--- config.mk ---
export PLATFORM = ihp-sg13g2
export DESIGN_NAME = mem_bist
export DESIGN_NICKNAME = d
export VERILOG_FILES = /design/src/rtl/mem_bist.sv
export SDC_FILE = /design/constraint.sdc
export NUM_CORES = 1
export LEC_CHECK = 0
export ABC_CLOCK_PERIOD_IN_PS = 1700
export BUFFER_PORTS_ARGS = -buffer_cell sg13g2_buf_4
export CAP_MARGIN = 20
export CORE_ASPECT_RATIO = 1.4
export CORE_MARGIN = 25
export CORE_UTILIZATION = 48
export DETAILED_ROUTE_END_ITERATION = 8
export GPL_TIMING_DRIVEN = 0
export PLACE_DENSITY = 0.83
export SETUP_SLACK_MARGIN = 0.3
export SYNTH_ARGS = -nofsm -noshare
export SYNTH_HDL_FRONTEND = slang
export SYNTH_SLANG_ARGS = --single-unit
export TNS_END_PERCENT = 10
--- constraint.sdc ---
create_clock -name clock -period 1.7 [get_ports clock]
set_input_delay 0.17 -clock clock [delete_from_list [all_inputs] [get_ports clock]]
set_output_delay 0.17 -clock clock [all_outputs]
set_load 0.005 [all_outputs]
--- src/rtl/mem_bist.sv ---
// Write-then-read-back self-test sequencer for a single-port RAM.
// Reports pass/fail, a saturating error count and the first failing word.
module mem_bist #(
   parameter int ADDR_WIDTH   = 13,
   parameter int DATA_WIDTH   = 64,
   parameter int LAST_ADDR    = 8191,
   parameter int READ_LATENCY = 1
) (
   input  logic                  clock,
   input  logic                  reset_n,
   input  logic                  start,
   input  logic [1:0]            pattern_sel,
   output logic                  busy,
   output logic                  done,
   output logic                  pass,
   output logic [15:0]           err_count,
   output logic [ADDR_WIDTH-1:0] first_err_addr,
   output logic [DATA_WIDTH-1:0] first_err_data,
   output logic [ADDR_WIDTH-1:0] mem_address,
   output logic [DATA_WIDTH-1:0] mem_data,
   output logic                  mem_wren,
   input  logic [DATA_WIDTH-1:0] mem_q
);

   typedef enum logic [2:0] {
      IDLE, WRITE, READ, DRAIN, DONE
   } state_t;

   function automatic logic [DATA_WIDTH-1:0] pat_f(
      input logic [1:0]            s,
      input logic [ADDR_WIDTH-1:0] a
   );
      logic [DATA_WIDTH-1:0] r;
      r = '0;
      unique case (s)
         2'd0: r = '0;
         2'd1: r = '1;
         2'd2: r = a[0] ? {(DATA_WIDTH/2){2'b01}}
                        : {(DATA_WIDTH/2){2'b10}};
         2'd3: r = DATA_WIDTH'(a);
      endcase
      return r;
   endfunction

   state_t                state, state_n;
   logic [ADDR_WIDTH-1:0] addr, addr_n;
   logic [1:0]            drain_cnt, drain_n;
   logic [1:0]            sel, sel_n;
   logic [15:0]           err_n;
   logic [ADDR_WIDTH-1:0] fe_addr_n;
   logic [DATA_WIDTH-1:0] fe_data_n;
   logic                  found, found_n;
   logic                  busy_n, done_n, pass_n, wren_n;
   logic [DATA_WIDTH-1:0] data_n;
   logic                  last, accept, mis;
   logic [DATA_WIDTH-1:0] exp_d;

   // expected-address pipeline, aligned with the RAM read latency
   logic [READ_LATENCY-1:0] pv;
   logic [ADDR_WIDTH-1:0]   pa [READ_LATENCY];

   assign mem_address = addr;
   assign last  = (addr == ADDR_WIDTH'(LAST_ADDR));
   assign exp_d = pat_f(sel, pa[READ_LATENCY-1]);
   assign mis   = pv[READ_LATENCY-1] && (mem_q != exp_d);

   always_comb begin
      state_n   = state;
      addr_n    = addr;
      drain_n   = drain_cnt;
      sel_n     = sel;
      err_n     = err_count;
      fe_addr_n = first_err_addr;
      fe_data_n = first_err_data;
      found_n   = found;
      accept    = 1'b0;
      unique case (state)
         IDLE, DONE: begin
            if (start) begin
               accept  = 1'b1;
               state_n = WRITE;
               addr_n  = '0;
               sel_n   = pattern_sel;
            end
         end
         WRITE: begin
            if (last) begin
               state_n = READ;
               addr_n  = '0;
            end else begin
               addr_n = addr + ADDR_WIDTH'(1);
            end
         end
         READ: begin
            if (last) begin
               state_n = DRAIN;
               drain_n = '0;
            end else begin
               addr_n = addr + ADDR_WIDTH'(1);
            end
         end
         DRAIN: begin
            if (drain_cnt == 2'(READ_LATENCY - 1)) begin
               state_n = DONE;
            end else begin
               drain_n = drain_cnt + 2'd1;
            end
         end
         default: state_n = IDLE;
      endcase

      if (accept) begin
         err_n     = '0;
         fe_addr_n = '0;
         fe_data_n = '0;
         found_n   = 1'b0;
      end else if (mis) begin
         if (err_count != 16'hFFFF) err_n = err_count + 16'd1;
         if (!found) begin
            fe_addr_n = pa[READ_LATENCY-1];
            fe_data_n = mem_q;
            found_n   = 1'b1;
         end
      end

      busy_n = (state_n == WRITE) || (state_n == READ) ||
               (state_n == DRAIN);
      done_n = (state_n == DONE);
      pass_n = done_n && (err_n == 16'd0);
      wren_n = (state_n == WRITE);
      data_n = wren_n ? pat_f(sel_n, addr_n) : '0;
   end

   always_ff @(posedge clock or negedge reset_n) begin
      if (!reset_n) begin
         state          <= IDLE;
         addr           <= '0;
         drain_cnt      <= '0;
         sel            <= '0;
         err_count      <= '0;
         first_err_addr <= '0;
         first_err_data <= '0;
         found          <= 1'b0;
         busy           <= 1'b0;
         done           <= 1'b0;
         pass           <= 1'b0;
         mem_wren       <= 1'b0;
         mem_data       <= '0;
         pv             <= '0;
         for (int i = 0; i < READ_LATENCY; i++) pa[i] <= '0;
      end else begin
         state          <= state_n;
         addr           <= addr_n;
         drain_cnt      <= drain_n;
         sel            <= sel_n;
         err_count      <= err_n;
         first_err_addr <= fe_addr_n;
         first_err_data <= fe_data_n;
         found          <= found_n;
         busy           <= busy_n;
         done           <= done_n;
         pass           <= pass_n;
         mem_wren       <= wren_n;
         mem_data       <= data_n;
         pv[0]          <= (state == READ);
         pa[0]          <= addr;
         for (int i = 1; i < READ_LATENCY; i++) begin
            pv[i] <= pv[i-1];
            pa[i] <= pa[i-1];
         end
      end
   end

endmodule

==> flow_summary.json, run 1 <==
{
  "crit_fanout": 8,
  "r2r-end": "first_err_data[34]$_DFFE_PN0P_",
  "start_util_pct": 49.3,
  "die_h_um": 251,
  "drive_above_1_share_pct": 39.6,
  "dp_slack_ns": -1.15,
  "p_per_area_nw_per_um2": 580,
  "r2r_start": "sel[1]$_DFF_PN0_",
  "num_rows": 52,
  "viasPerCell": 6.40,
  "grt_pass1_vias": 8084,
  "slew_headroom_pct": 88.3,
  "yosysSeqAreaShare_pct": 51.7,
  "r2r_cells": 20,
  "worst_slack_ns": -0.470,
  "failed_checks": "max-fanout violations, negative setup slack",
  "gr-total-overflow": 0,
  "wl_mm": 47.0,
  "hpwl_mm": 32.0,
  "endpoint_kind": "register",
  "cts_buffer_depth": 3,
  "finalSetupViolCount": 96,
  "r2r_slack_ns": -0.47,
  "ys_warn_count": 1,
  "crit_end": "first_err_data[34]$_DFFE_PN0P_",
  "hold_class": "in2reg",
  "syn_area_per_cell_um2": 16.2,
  "fin_skew_ns": 0.0178,
  "drv_fanout": 1,
  "synthTopCellsByArea": "dfrbpq_1, nand2_1, a21oi_1",
  "arrival_ns": 2.40,
  "slew_violations": 0,
  "power_mw": 12.8,
  "status": "finished, violations left",
  "vias": 8452,
  "clock_sinks": 146,
  "drc_errors": 0,
  "fill_cells": 1026,
  "path_class": "reg2reg",
  "fin_crit_sh_pct": 128,
  "synth.distinct_cells": 40,
  "nets": 1378,
  "yosysTopAreaCell": "dfrbpq_1",
  "htreeDepth": 5,
  "core_um2": 28000,
  "nWellTaps": 0,
  "design.die.area_um2": 48500,
  "max_slew.worst_pin.slew_ns": 0.294,
  "fin_cells": 1321,
  "grt_use_total_pct": 12.7,
  "antenna_left": 0,
  "yosysTopAreaCellShare_pct": 51.7,
  "pin_count": 243,
  "syn-instance-count": 854,
  "clk_pin_slew_ns": 0.03,
  "start_kind": "register",
  "drt-initial-drc-count": 894,
  "grt_max_degree": 17,
  "dp.cells": 1166,
  "p_leak_nw": 626,
  "first_pass_iters": 5,
  "tritoncts": "built",
  "fmax_mhz": 461,
  "n_antenna_cell": 0,
  "crit_path_start": "sel[1]$_DFF_PN0_",
  "rsz0062_at_grt": "yes",
  "cts_root_buffer": "buf_8",
  "worstSkewPairLatency_ns": 0.38,
  "layout_min_cycle_time_ns": 2.17,
  "syn_area_um2": 13800,
  "synth_nets": 923,
  "routabilityCongestion": 0.643,
  "wire_per_inst_um": 35.6,
  "synth_flop_cell": "dfrbpq_1",
  "required_ns": 1.93,
  "cap_violations": 0,
  "utilization_pct": 79.0,
  "die_x_um": 193,
  "hold_violations": 0,
  "port_buffers": 238,
  "yosys_register_bits": 146,
  "antenna_found_initial": 0,
  "ir_drop_mv": 21.2,
  "area_growth_pct": 60.0,
  "numCtsBuffers": 49,
  "grt_pass1_wl_mm": 66.7
}
metal layers:
metal | track usage, % | up-vias | wire length (µm)
Metal5 | 0 | - | 0
Metal1 | - | 3920 | -
Metal3 | 17.7 | 524 | 19400
Metal2 | 32.9 | 4008 | 23300
Metal4 | 1.77 | 0 | 4370
report_power, final:
part	internal, mW	switching, mW	total (mW)
sequential	5.17	0.186	5.36
combinational	1.90	1.42	3.33
clock	2.81	1.33	4.15
total	9.89	2.94	12.8
through the flow:
stage                     hold slack, ns  instance area [µm²]  setup TNS [ns]
final                            0.00466                22100          -32.05
after global routing             0.00199                22100          -41.56
after CTS                        0.00320                21700          -17.28
after detailed placement           0.241                17900          -74.53
after global placement             0.237                17300          -19.61
after floorplan                    0.228                13900               0
synthesized netlist by cell type (2+ instances only):
cell type	instances
and3_1	13
nor3_1	16
buf_1	71
inv_1	25
or2_1	6
nor2b_1	14
nor2_1	23
buf_4	9
and4_2	3
or4_1	4
and2_1	20
mux2_1	3
nand3_1	24
and2_2	2
xor2_1	3
nand3b_1	4
dfrbpq_1	146
nor4_2	3
nand4_1	15
nand2b_1	11
buf_8	16
a21oi_1	108
buf_2	9
and4_1	12
a21oi_2	4
o21ai_1	39
nor4_1	9
a221oi_1	9
nor2_2	2
nand2b_2	3
a21o_1	22
nand2_1	185
and3_2	2
a22oi_1	8
nand2_2	6
layout make-up:
cell class / instances / area (µm²) / area share (%)
sequential: 146 / 7160 / 32.4
timing repair buffer: 404 / 5970 / 27.0
multi-input combinational: 576 / 5900 / 26.7
clock buffer: 49 / 1500 / 6.80
buffer: 106 / 1360 / 6.13
inverter: 26 / 156 / 0.705
clock inverter: 14 / 76.2 / 0.344
cells by family (layout without fill, tap and decap cells):
kind of cell	count (synthesis)	count (layout)	synth area share (%)
simple gates	379	379	24.3
flops	146	146	51.7
xor+xnor	4	4	0.420
buf+inv	132	599	9.44
mux	3	3	0.394
compound gates	190	190	13.7
worst max-delay path: stages, from the launching register on:
cell,delay (ns)
dfrbpq_2,0.20
buf_8,0.08
buf_16,0.07
buf_8,0.07
buf_8,0.08
nand3b_1,0.11
o21ai_1,0.09
xnor2_1,0.15
nor3_1,0.07
and4_2,0.13
buf_1,0.08
buf_1,0.07
nand2_2,0.04
nand2_2,0.06
nor2_1,0.07
buf_2,0.10
buf_4,0.12
buf_4,0.10
buf_4,0.12
nand2_1,0.12
a21oi_2,0.10
registers in the layout, summed over array words and instances (netlist names), 2 cells and up:
signal and flops:
drain_cnt 2, err_count 16, first_err_addr 13, first_err_data 64
mem_address 13, mem_data 15, pa 13, sel 2
state 2
how the worst min path moves through the flow:
stage                                         from                             end  depth (start not counted)
final                                     mem_q[3]   first_err_data[3]$_DFFE_PN0P_                          3
after floorplan           mem_address[9]$_DFF_PN0_                 pa[9]$_DFF_PN0_                          0
after global placement    mem_address[0]$_DFF_PN0_                 pa[0]$_DFF_PN0_                          0
after detailed placement  mem_address[0]$_DFF_PN0_                 pa[0]$_DFF_PN0_                          0
after CTS                                mem_q[48]  first_err_data[48]$_DFFE_PN0P_                          3
after global routing                      mem_q[3]   first_err_data[3]$_DFFE_PN0P_                          3
cells in the final DEF, fill, tap and decap left out, types with 16 or more instances in the layout:
cell and count:
buf_4 256, dfrbpq_1 142, nand2_1 136, buf_1 125, buf_8 71, dlygate4sd3_1 60
a21oi_2 57, a21oi_1 55, nand2_2 55, o21ai_1 39, inv_1 38, buf_16 31
nand3_1 24, a21o_1 22, nor2_1 21, and2_1 18, buf_2 16
repair_timing:
action | CTS | global route
pin swaps | 50 | 14
gates resized for setup | 179 | 63
setup buffers | 20 | 12
hold endpoints to repair | 61 | 0
hold buffers | 60 | 0
setup endpoints to repair | 126 | 133
No activity file was read; power rests on OpenSTA's default activity.
==> inputs of run 2 (changes only) <==
--- a/config.mk
+++ b/config.mk
@@ -5,7 +5,7 @@
 export SDC_FILE = /design/constraint.sdc
 export NUM_CORES = 1
 export LEC_CHECK = 0
-export ABC_CLOCK_PERIOD_IN_PS = 1700
+export ABC_CLOCK_PERIOD_IN_PS = 1800
 export BUFFER_PORTS_ARGS = -buffer_cell sg13g2_buf_4
 export CAP_MARGIN = 20
 export CORE_ASPECT_RATIO = 1.4
==> constraint.sdc (replaced) <==
create_clock -name clock -period 1.8 [get_ports clock]
set_input_delay 0.18 -clock clock [delete_from_list [all_inputs] [get_ports clock]]
set_output_delay 0.18 -clock clock [all_outputs]
set_load 0.005 [all_outputs]
==> run 2 against run 1 <==
  * The run still ends with max-fanout violations, negative setup slack unresolved
  * Sequential cell count stayed put
  * Hold slack better by 0.017 ns
  * Highest routed layer is now Metal5
  * Largest cell class unchanged
  * Register-to-register slack better by 0.03 ns
  * Routed wire length is 2.0% higher
==> flow_summary.json, run 2 (synthesis results as in run 1) <==
{
  "status": "finished, violations left",
  "failed_checks": "max-fanout violations, negative setup slack",
  "ir_drop_mv": 9.18,
  "slowest_stage": "and4_2",
  "final_common_cell": "buf_4",
  "hpwl_mm": 31.8,
  "first_pass_iters": 5,
  "numCtsBuffers": 49,
  "clk_pin_slew_ns": 0.02,
  "path_class": "reg2reg",
  "final_cell_mix": "buf_4, dfrbpq_1, buf_1",
  "die_x_um": 193,
  "grt_pass1_wl_mm": 64.7,
  "crit_fanout": 8,
  "area_growth_pct": 62.0,
  "r2r_slack_ns": -0.44,
  "drive_above_1_share_pct": 40.9,
  "worst_slack_ns": -0.436,
  "start_kind": "register",
  "largest_register": "first_err_data",
  "vias": 8645,
  "r2r_cells": 15,
  "grt_use_total_pct": 12.3,
  "fin_crit_sh_pct": 124,
  "dp_slack_ns": -0.936,
  "cts_root_buffer": "buf_8",
  "drv_fanout": 1,
  "multi_input_area_um2": 5960,
  "nets": 1378,
  "num_rows": 52,
  "drc_errors": 0,
  "endpoint_kind": "register",
  "r2r_start": "sel[1]$_DFF_PN0_",
  "fmax_mhz": 447,
  "hold_start": "mem_q[3]",
  "worstSkewPairLatency_ns": 0.39,
  "cap_violations": 0,
  "routabilityCongestion": 0.641,
  "antenna_found_initial": 0,
  "power_mw": 12.1,
  "viasPerCell": 6.54,
  "drt-initial-drc-count": 785,
  "r2r-end": "pass$_DFF_PN0_",
  "slowest_delay_ns": 0.25,
  "pin_count": 243,
  "core_um2": 28000,
  "wl_mm": 48.0,
  "nWellTaps": 0,
  "hold_class": "in2reg",
  "die_h_um": 251,
  "tritoncts": "built",
  "largestRegisters": "first_err_data x64, err_count x16, mem_data x15",
  "grt_pass1_vias": 7938,
  "required_ns": 2.03,
  "layout_min_cycle_time_ns": 2.24,
  "slew_violations": 0,
  "crit_path_cell_trace": "buf_8 > buf_16 > nand2b_2 > nand2_2 > buf_1 > a21oi_1 > nor3_1 > and4_2 > a21oi_2 > buf_8 > buf_16 > o21ai_1 > nor2b_2 > or4_1 > nor4_2",
  "gr-total-overflow": 0,
  "p_per_area_nw_per_um2": 542,
  "cp.buffers_inverters": 5,
  "critical-path-top-delay-family": "simple AND/OR/NAND/NOR gates",
  "start_util_pct": 49.3,
  "p_leak_nw": 624,
  "max_slew.worst_pin.slew_ns": 0.295,
  "finalSetupViolCount": 94,
  "hold_violations": 0,
  "htreeDepth": 5,
  "utilization_pct": 79.9,
  "port_buffers": 238,
  "fin_skew_ns": 0.0257,
  "wire_per_inst_um": 36.3,
  "arrival_ns": 2.46,
  "clock_sinks": 146,
  "antenna_left": 0,
  "min_path_cells": 3,
  "largest_register_ffs": 64,
  "rsz0062_at_grt": "yes",
  "slew_headroom_pct": 88.2,
  "min_to": "first_err_data[3]$_DFFE_PN0P_",
  "n_antenna_cell": 0,
  "cts_buffer_depth": 3,
  "grt_max_degree": 17,
  "regArea_um2": 7160,
  "design.die.area_um2": 48500,
  "fill_cells": 980
}
[run 2: changes by cell type in the layout (fill, tap and decap cells not counted), sizes merged]
cell	previous run	this run
buf	499	498
dlygate4sd3	60	61
[run 2: layer usage]
layer   GRT usage [%]  routed length, µm  vias up
Metal5              0                 46        -
Metal4           1.16               4760        5
Metal3           17.4              19700      592
Metal2           32.2              23500     4131
Metal1              -                  -     3917
[run 2: metrics by stage]
stage	hold WS [ns]	setup TNS (ns)	area, µm²	cells
6_report	0.0215	-21.27	22400	1321
4_1_cts	0.00311	-6.10	21600	1301
2_1_floorplan	0.228	0	13900	854
3_5_place_dp	0.234	-59.84	17900	1165
3_3_place_gp	0.232	-10.60	17300	1092
5_1_grt	0.0351	-30.33	22400	1321
[run 2: cell type report]
type | instances | share of cell area (%)
clock inverter | 14 | 0.340
timing repair buffer | 404 | 27.1
clock buffer | 49 | 6.72
sequential | 146 | 32.0
inverter | 26 | 0.697
buffer | 106 | 6.57
multi-input combinational | 576 | 26.6
[run 2: worst max-delay path by stage]
stage                                      to              from  cells after the start  slack (ns)
2_1_floorplan                  pass$_DFF_PN0_         mem_q[37]                     11        0.11
3_3_place_gp                   pass$_DFF_PN0_         mem_q[37]                     12       -0.19
3_5_place_dp   first_err_data[45]$_DFFE_PN0P_  sel[0]$_DFF_PN0_                     19       -0.94
4_1_cts                        pass$_DFF_PN0_  sel[0]$_DFF_PN0_                     15       -0.22
5_1_grt                        pass$_DFF_PN0_  sel[1]$_DFF_PN0_                     15       -0.54
6_report                       pass$_DFF_PN0_  sel[1]$_DFF_PN0_                     15       -0.44
[run 2: report_power, final]
part | switching [mW] | internal [mW] | total [mW]
Sequential | 0.180 | 4.88 | 5.06
Clock | 1.27 | 2.66 | 3.93
Combinational | 1.36 | 1.80 | 3.16
Total | 2.81 | 9.34 | 12.1
[run 2: worst reg2reg max path: cells and delay by family (launching register included)]
family	cells	stage delay, ns
AND/OR/NAND/NOR	7	1.13
buffers and inverters	5	0.44
AO/OA/AOI/OAI	3	0.33
flip-flops	1	0.19
[run 2: what timing repair did]
action,CTS,global route
gates cloned,0,0
hold buffers,58,3
setup endpoints to repair,115,121
setup buffers,15,17
hold endpoints to repair,60,3
gates resized for setup,183,94
pin swaps,61,35
==> inputs of run 3 (changes only) <==
--- a/config.mk
+++ b/config.mk
@@ -15,6 +15,7 @@
 export GPL_TIMING_DRIVEN = 0
 export PLACE_DENSITY = 0.83
 export SETUP_SLACK_MARGIN = 0.3
+export SKIP_LAST_GASP = 1
 export SYNTH_ARGS = -nofsm -noshare
 export SYNTH_HDL_FRONTEND = slang
 export SYNTH_SLANG_ARGS = --single-unit
==> run 3 against run 2 <==
  * Critical path type unchanged
  * The flow still finishes with violations (max-fanout violations, negative setup slack)
  * Critical endpoint is now first_err_data[43]$_DFFE_PN0P_
  * Setup slack gained 0.10 ns
  * Clock power decreased by 1%
  * Via count decreased by 1.5%
  * Cell count increased by 0.15%
  * Sequential cell count is the same
==> flow_summary.json, run 3 (synthesis results as in run 1) <==
{
  "slew_headroom_pct": 87.5,
  "p_sw_share_pct": 22.7,
  "nWellTaps": 0,
  "status": "finished, violations left",
  "p_leak_nw": 635,
  "fmax_mhz": 468,
  "max_slew.worst_pin.slew_ns": 0.314,
  "antenna_found_initial": 0,
  "drc_errors": 0,
  "cts_root_buffer": "buf_8",
  "htreeDepth": 5,
  "largestRegisters": "first_err_data x64, err_count x16, mem_data x15",
  "finalSetupViolCount": 95,
  "fin_skew_ns": 0.0122,
  "multi_input_area_um2": 5650,
  "die_h_um": 251,
  "rsz0062_at_grt": "yes",
  "final_common_cell": "buf_4",
  "vias": 8515,
  "hpwl_mm": 31.8,
  "failed_checks": "max-fanout violations, negative setup slack",
  "power_switching_mw": 2.72,
  "drv_fanout": 1,
  "routabilityCongestion": 0.641,
  "tritoncts": "built",
  "dp.cells": 1165,
  "comb_power_share_pct": 25.5,
  "antenna_left": 0,
  "port_buffers": 238,
  "die_x_um": 193,
  "layout_min_cycle_time_ns": 2.14,
  "dp_slack_ns": -0.936,
  "p_per_area_nw_per_um2": 546,
  "grt_max_degree": 17,
  "drt-initial-drc-count": 786,
  "fin_cells": 1323,
  "core_um2": 28000,
  "gr-total-overflow": 0,
  "largest_register_ffs": 64,
  "area_growth_pct": 59.1,
  "worstSkewPairLatency_ns": 0.37,
  "fin_setup_tns_ns": -22.30,
  "arrival_ns": 2.38,
  "start_util_pct": 49.3,
  "p_seq_share_pct": 42.1,
  "cap_violations": 0,
  "worst_slack_ns": -0.335,
  "slew_violations": 0,
  "numCtsBuffers": 49,
  "cts_buffer_depth": 3,
  "drive_above_1_share_pct": 34.6,
  "final_cell_mix": "buf_4, nand2_1, dfrbpq_1",
  "power_mw": 12.0,
  "largest_register": "first_err_data",
  "fill_cells": 1025,
  "num_rows": 52,
  "endpoint_kind": "register",
  "path_class": "reg2reg",
  "clock_sinks": 146,
  "wl_mm": 47.3,
  "fin_crit_sh_pct": 119,
  "ir_drop_mv": 13.5,
  "regArea_um2": 7160,
  "start_kind": "register",
  "r2r_slack_ns": -0.34,
  "wire_per_inst_um": 35.7,
  "grt_pass1_wl_mm": 63.3,
  "design.die.area_um2": 48500,
  "first_pass_iters": 5,
  "nets": 1380,
  "hold_class": "in2reg",
  "p_int_mw": 9.27,
  "hold_violations": 0,
  "pin_count": 243,
  "required_ns": 2.04,
  "grt_pass1_vias": 7905,
  "p_clk_share_pct": 32.4,
  "grt_use_total_pct": 11.9,
  "n_antenna_cell": 0,
  "clk_pin_slew_ns": 0.02,
  "crit_fanout": 8,
  "viasPerCell": 6.44
}
-- run 3: cell types whose count changed in the layout (fill, tap and decap cells not counted), moves of 4 or more --
cell	before	now
nand2_1	120	152
nand2_2	71	39
a21oi_1	53	83
a21oi_2	59	29
buf_1	122	134
buf_8	68	62
buf_2	16	12
-- run 3: layer usage --
| layer | vias to the layer above | wire, µm | global-route usage [%] |
|---|---|---|---|
| Metal1 | 3933 | - | - |
| Metal2 | 4080 | 23600 | 30.5 |
| Metal3 | 496 | 19500 | 17.5 |
| Metal4 | 6 | 4100 | 1.25 |
| Metal5 | - | 57 | 0 |
-- run 3: path summary, 6_finish.rpt --
| kind | startpoint | to | cells after the start |
|---|---|---|---|
| max in group asynchronous | reset_n | mem_address[11]$_DFF_PN0_ | 5 |
| min | mem_q[3] | first_err_data[3]$_DFFE_PN0P_ | 3 |
| min reg2reg | mem_address[0]$_DFF_PN0_ | pa[0]$_DFF_PN0_ | 0 |
| max reg2reg | pa[0]$_DFF_PN0_ | first_err_data[43]$_DFFE_PN0P_ | 19 |
| min in group asynchronous | reset_n | first_err_data[60]$_DFFE_PN0P_ | 3 |
| max | pa[0]$_DFF_PN0_ | first_err_data[43]$_DFFE_PN0P_ | 19 |
-- run 3: layout make-up --
cell class / count / share of cell area (%)
Buffer: 106 / 6.55
Clock buffer: 49 / 6.84
Clock inverter: 14 / 0.347
Inverter: 26 / 0.701
Multi-Input combinational cell: 576 / 25.7
Sequential cell: 146 / 32.5
Timing Repair Buffer: 406 / 27.3
-- run 3: critical path, stage by stage (launching register included) --
cell      delay (ns)
dfrbpq_1        0.18
buf_8           0.08
buf_8           0.08
nand3b_1        0.05
buf_4           0.12
nand2_2         0.10
nor4_2          0.18
a21o_1          0.13
and4_2          0.24
buf_1           0.10
nand2_2         0.06
nand2_2         0.05
nor2_2          0.03
buf_2           0.09
buf_4           0.08
buf_4           0.10
buf_2           0.10
buf_4           0.10
nand2_1         0.06
a21oi_2         0.07
-- run 3: power groups by stage --
stage                     combinational (mW)  sequential [mW]  clock, mW
after floorplan                         1.18             5.07          0
after global placement                  2.44             5.12          0
after detailed placement                2.60             5.08          0
after CTS                               2.95             5.05       3.84
after global routing                    3.27             5.08       4.04
final                                   3.05             5.05       3.89
-- run 3: per-stage QoR --
step | utilization [%] | hold slack, ns | instance area [µm²]
CTS | 75.4 | 0.0114 | 21100
finish | 78.5 | 0.0172 | 22000
global route | 78.5 | 0.0149 | 22000
floorplan | - | 0.228 | 13900
detailed placement | 63.7 | 0.234 | 17900
global placement | 61.8 | 0.232 | 17300
-- run 3: repair_timing --
| action | CTS | global route |
|---|---|---|
| endpoints found under the hold margin | 61 | 3 |
| setup endpoints to repair | 115 | 128 |
| hold buffers | 59 | 3 |
| gates resized for setup | 93 | 86 |
| setup buffers | 15 | 18 |
| pin swaps | 25 | 13 |
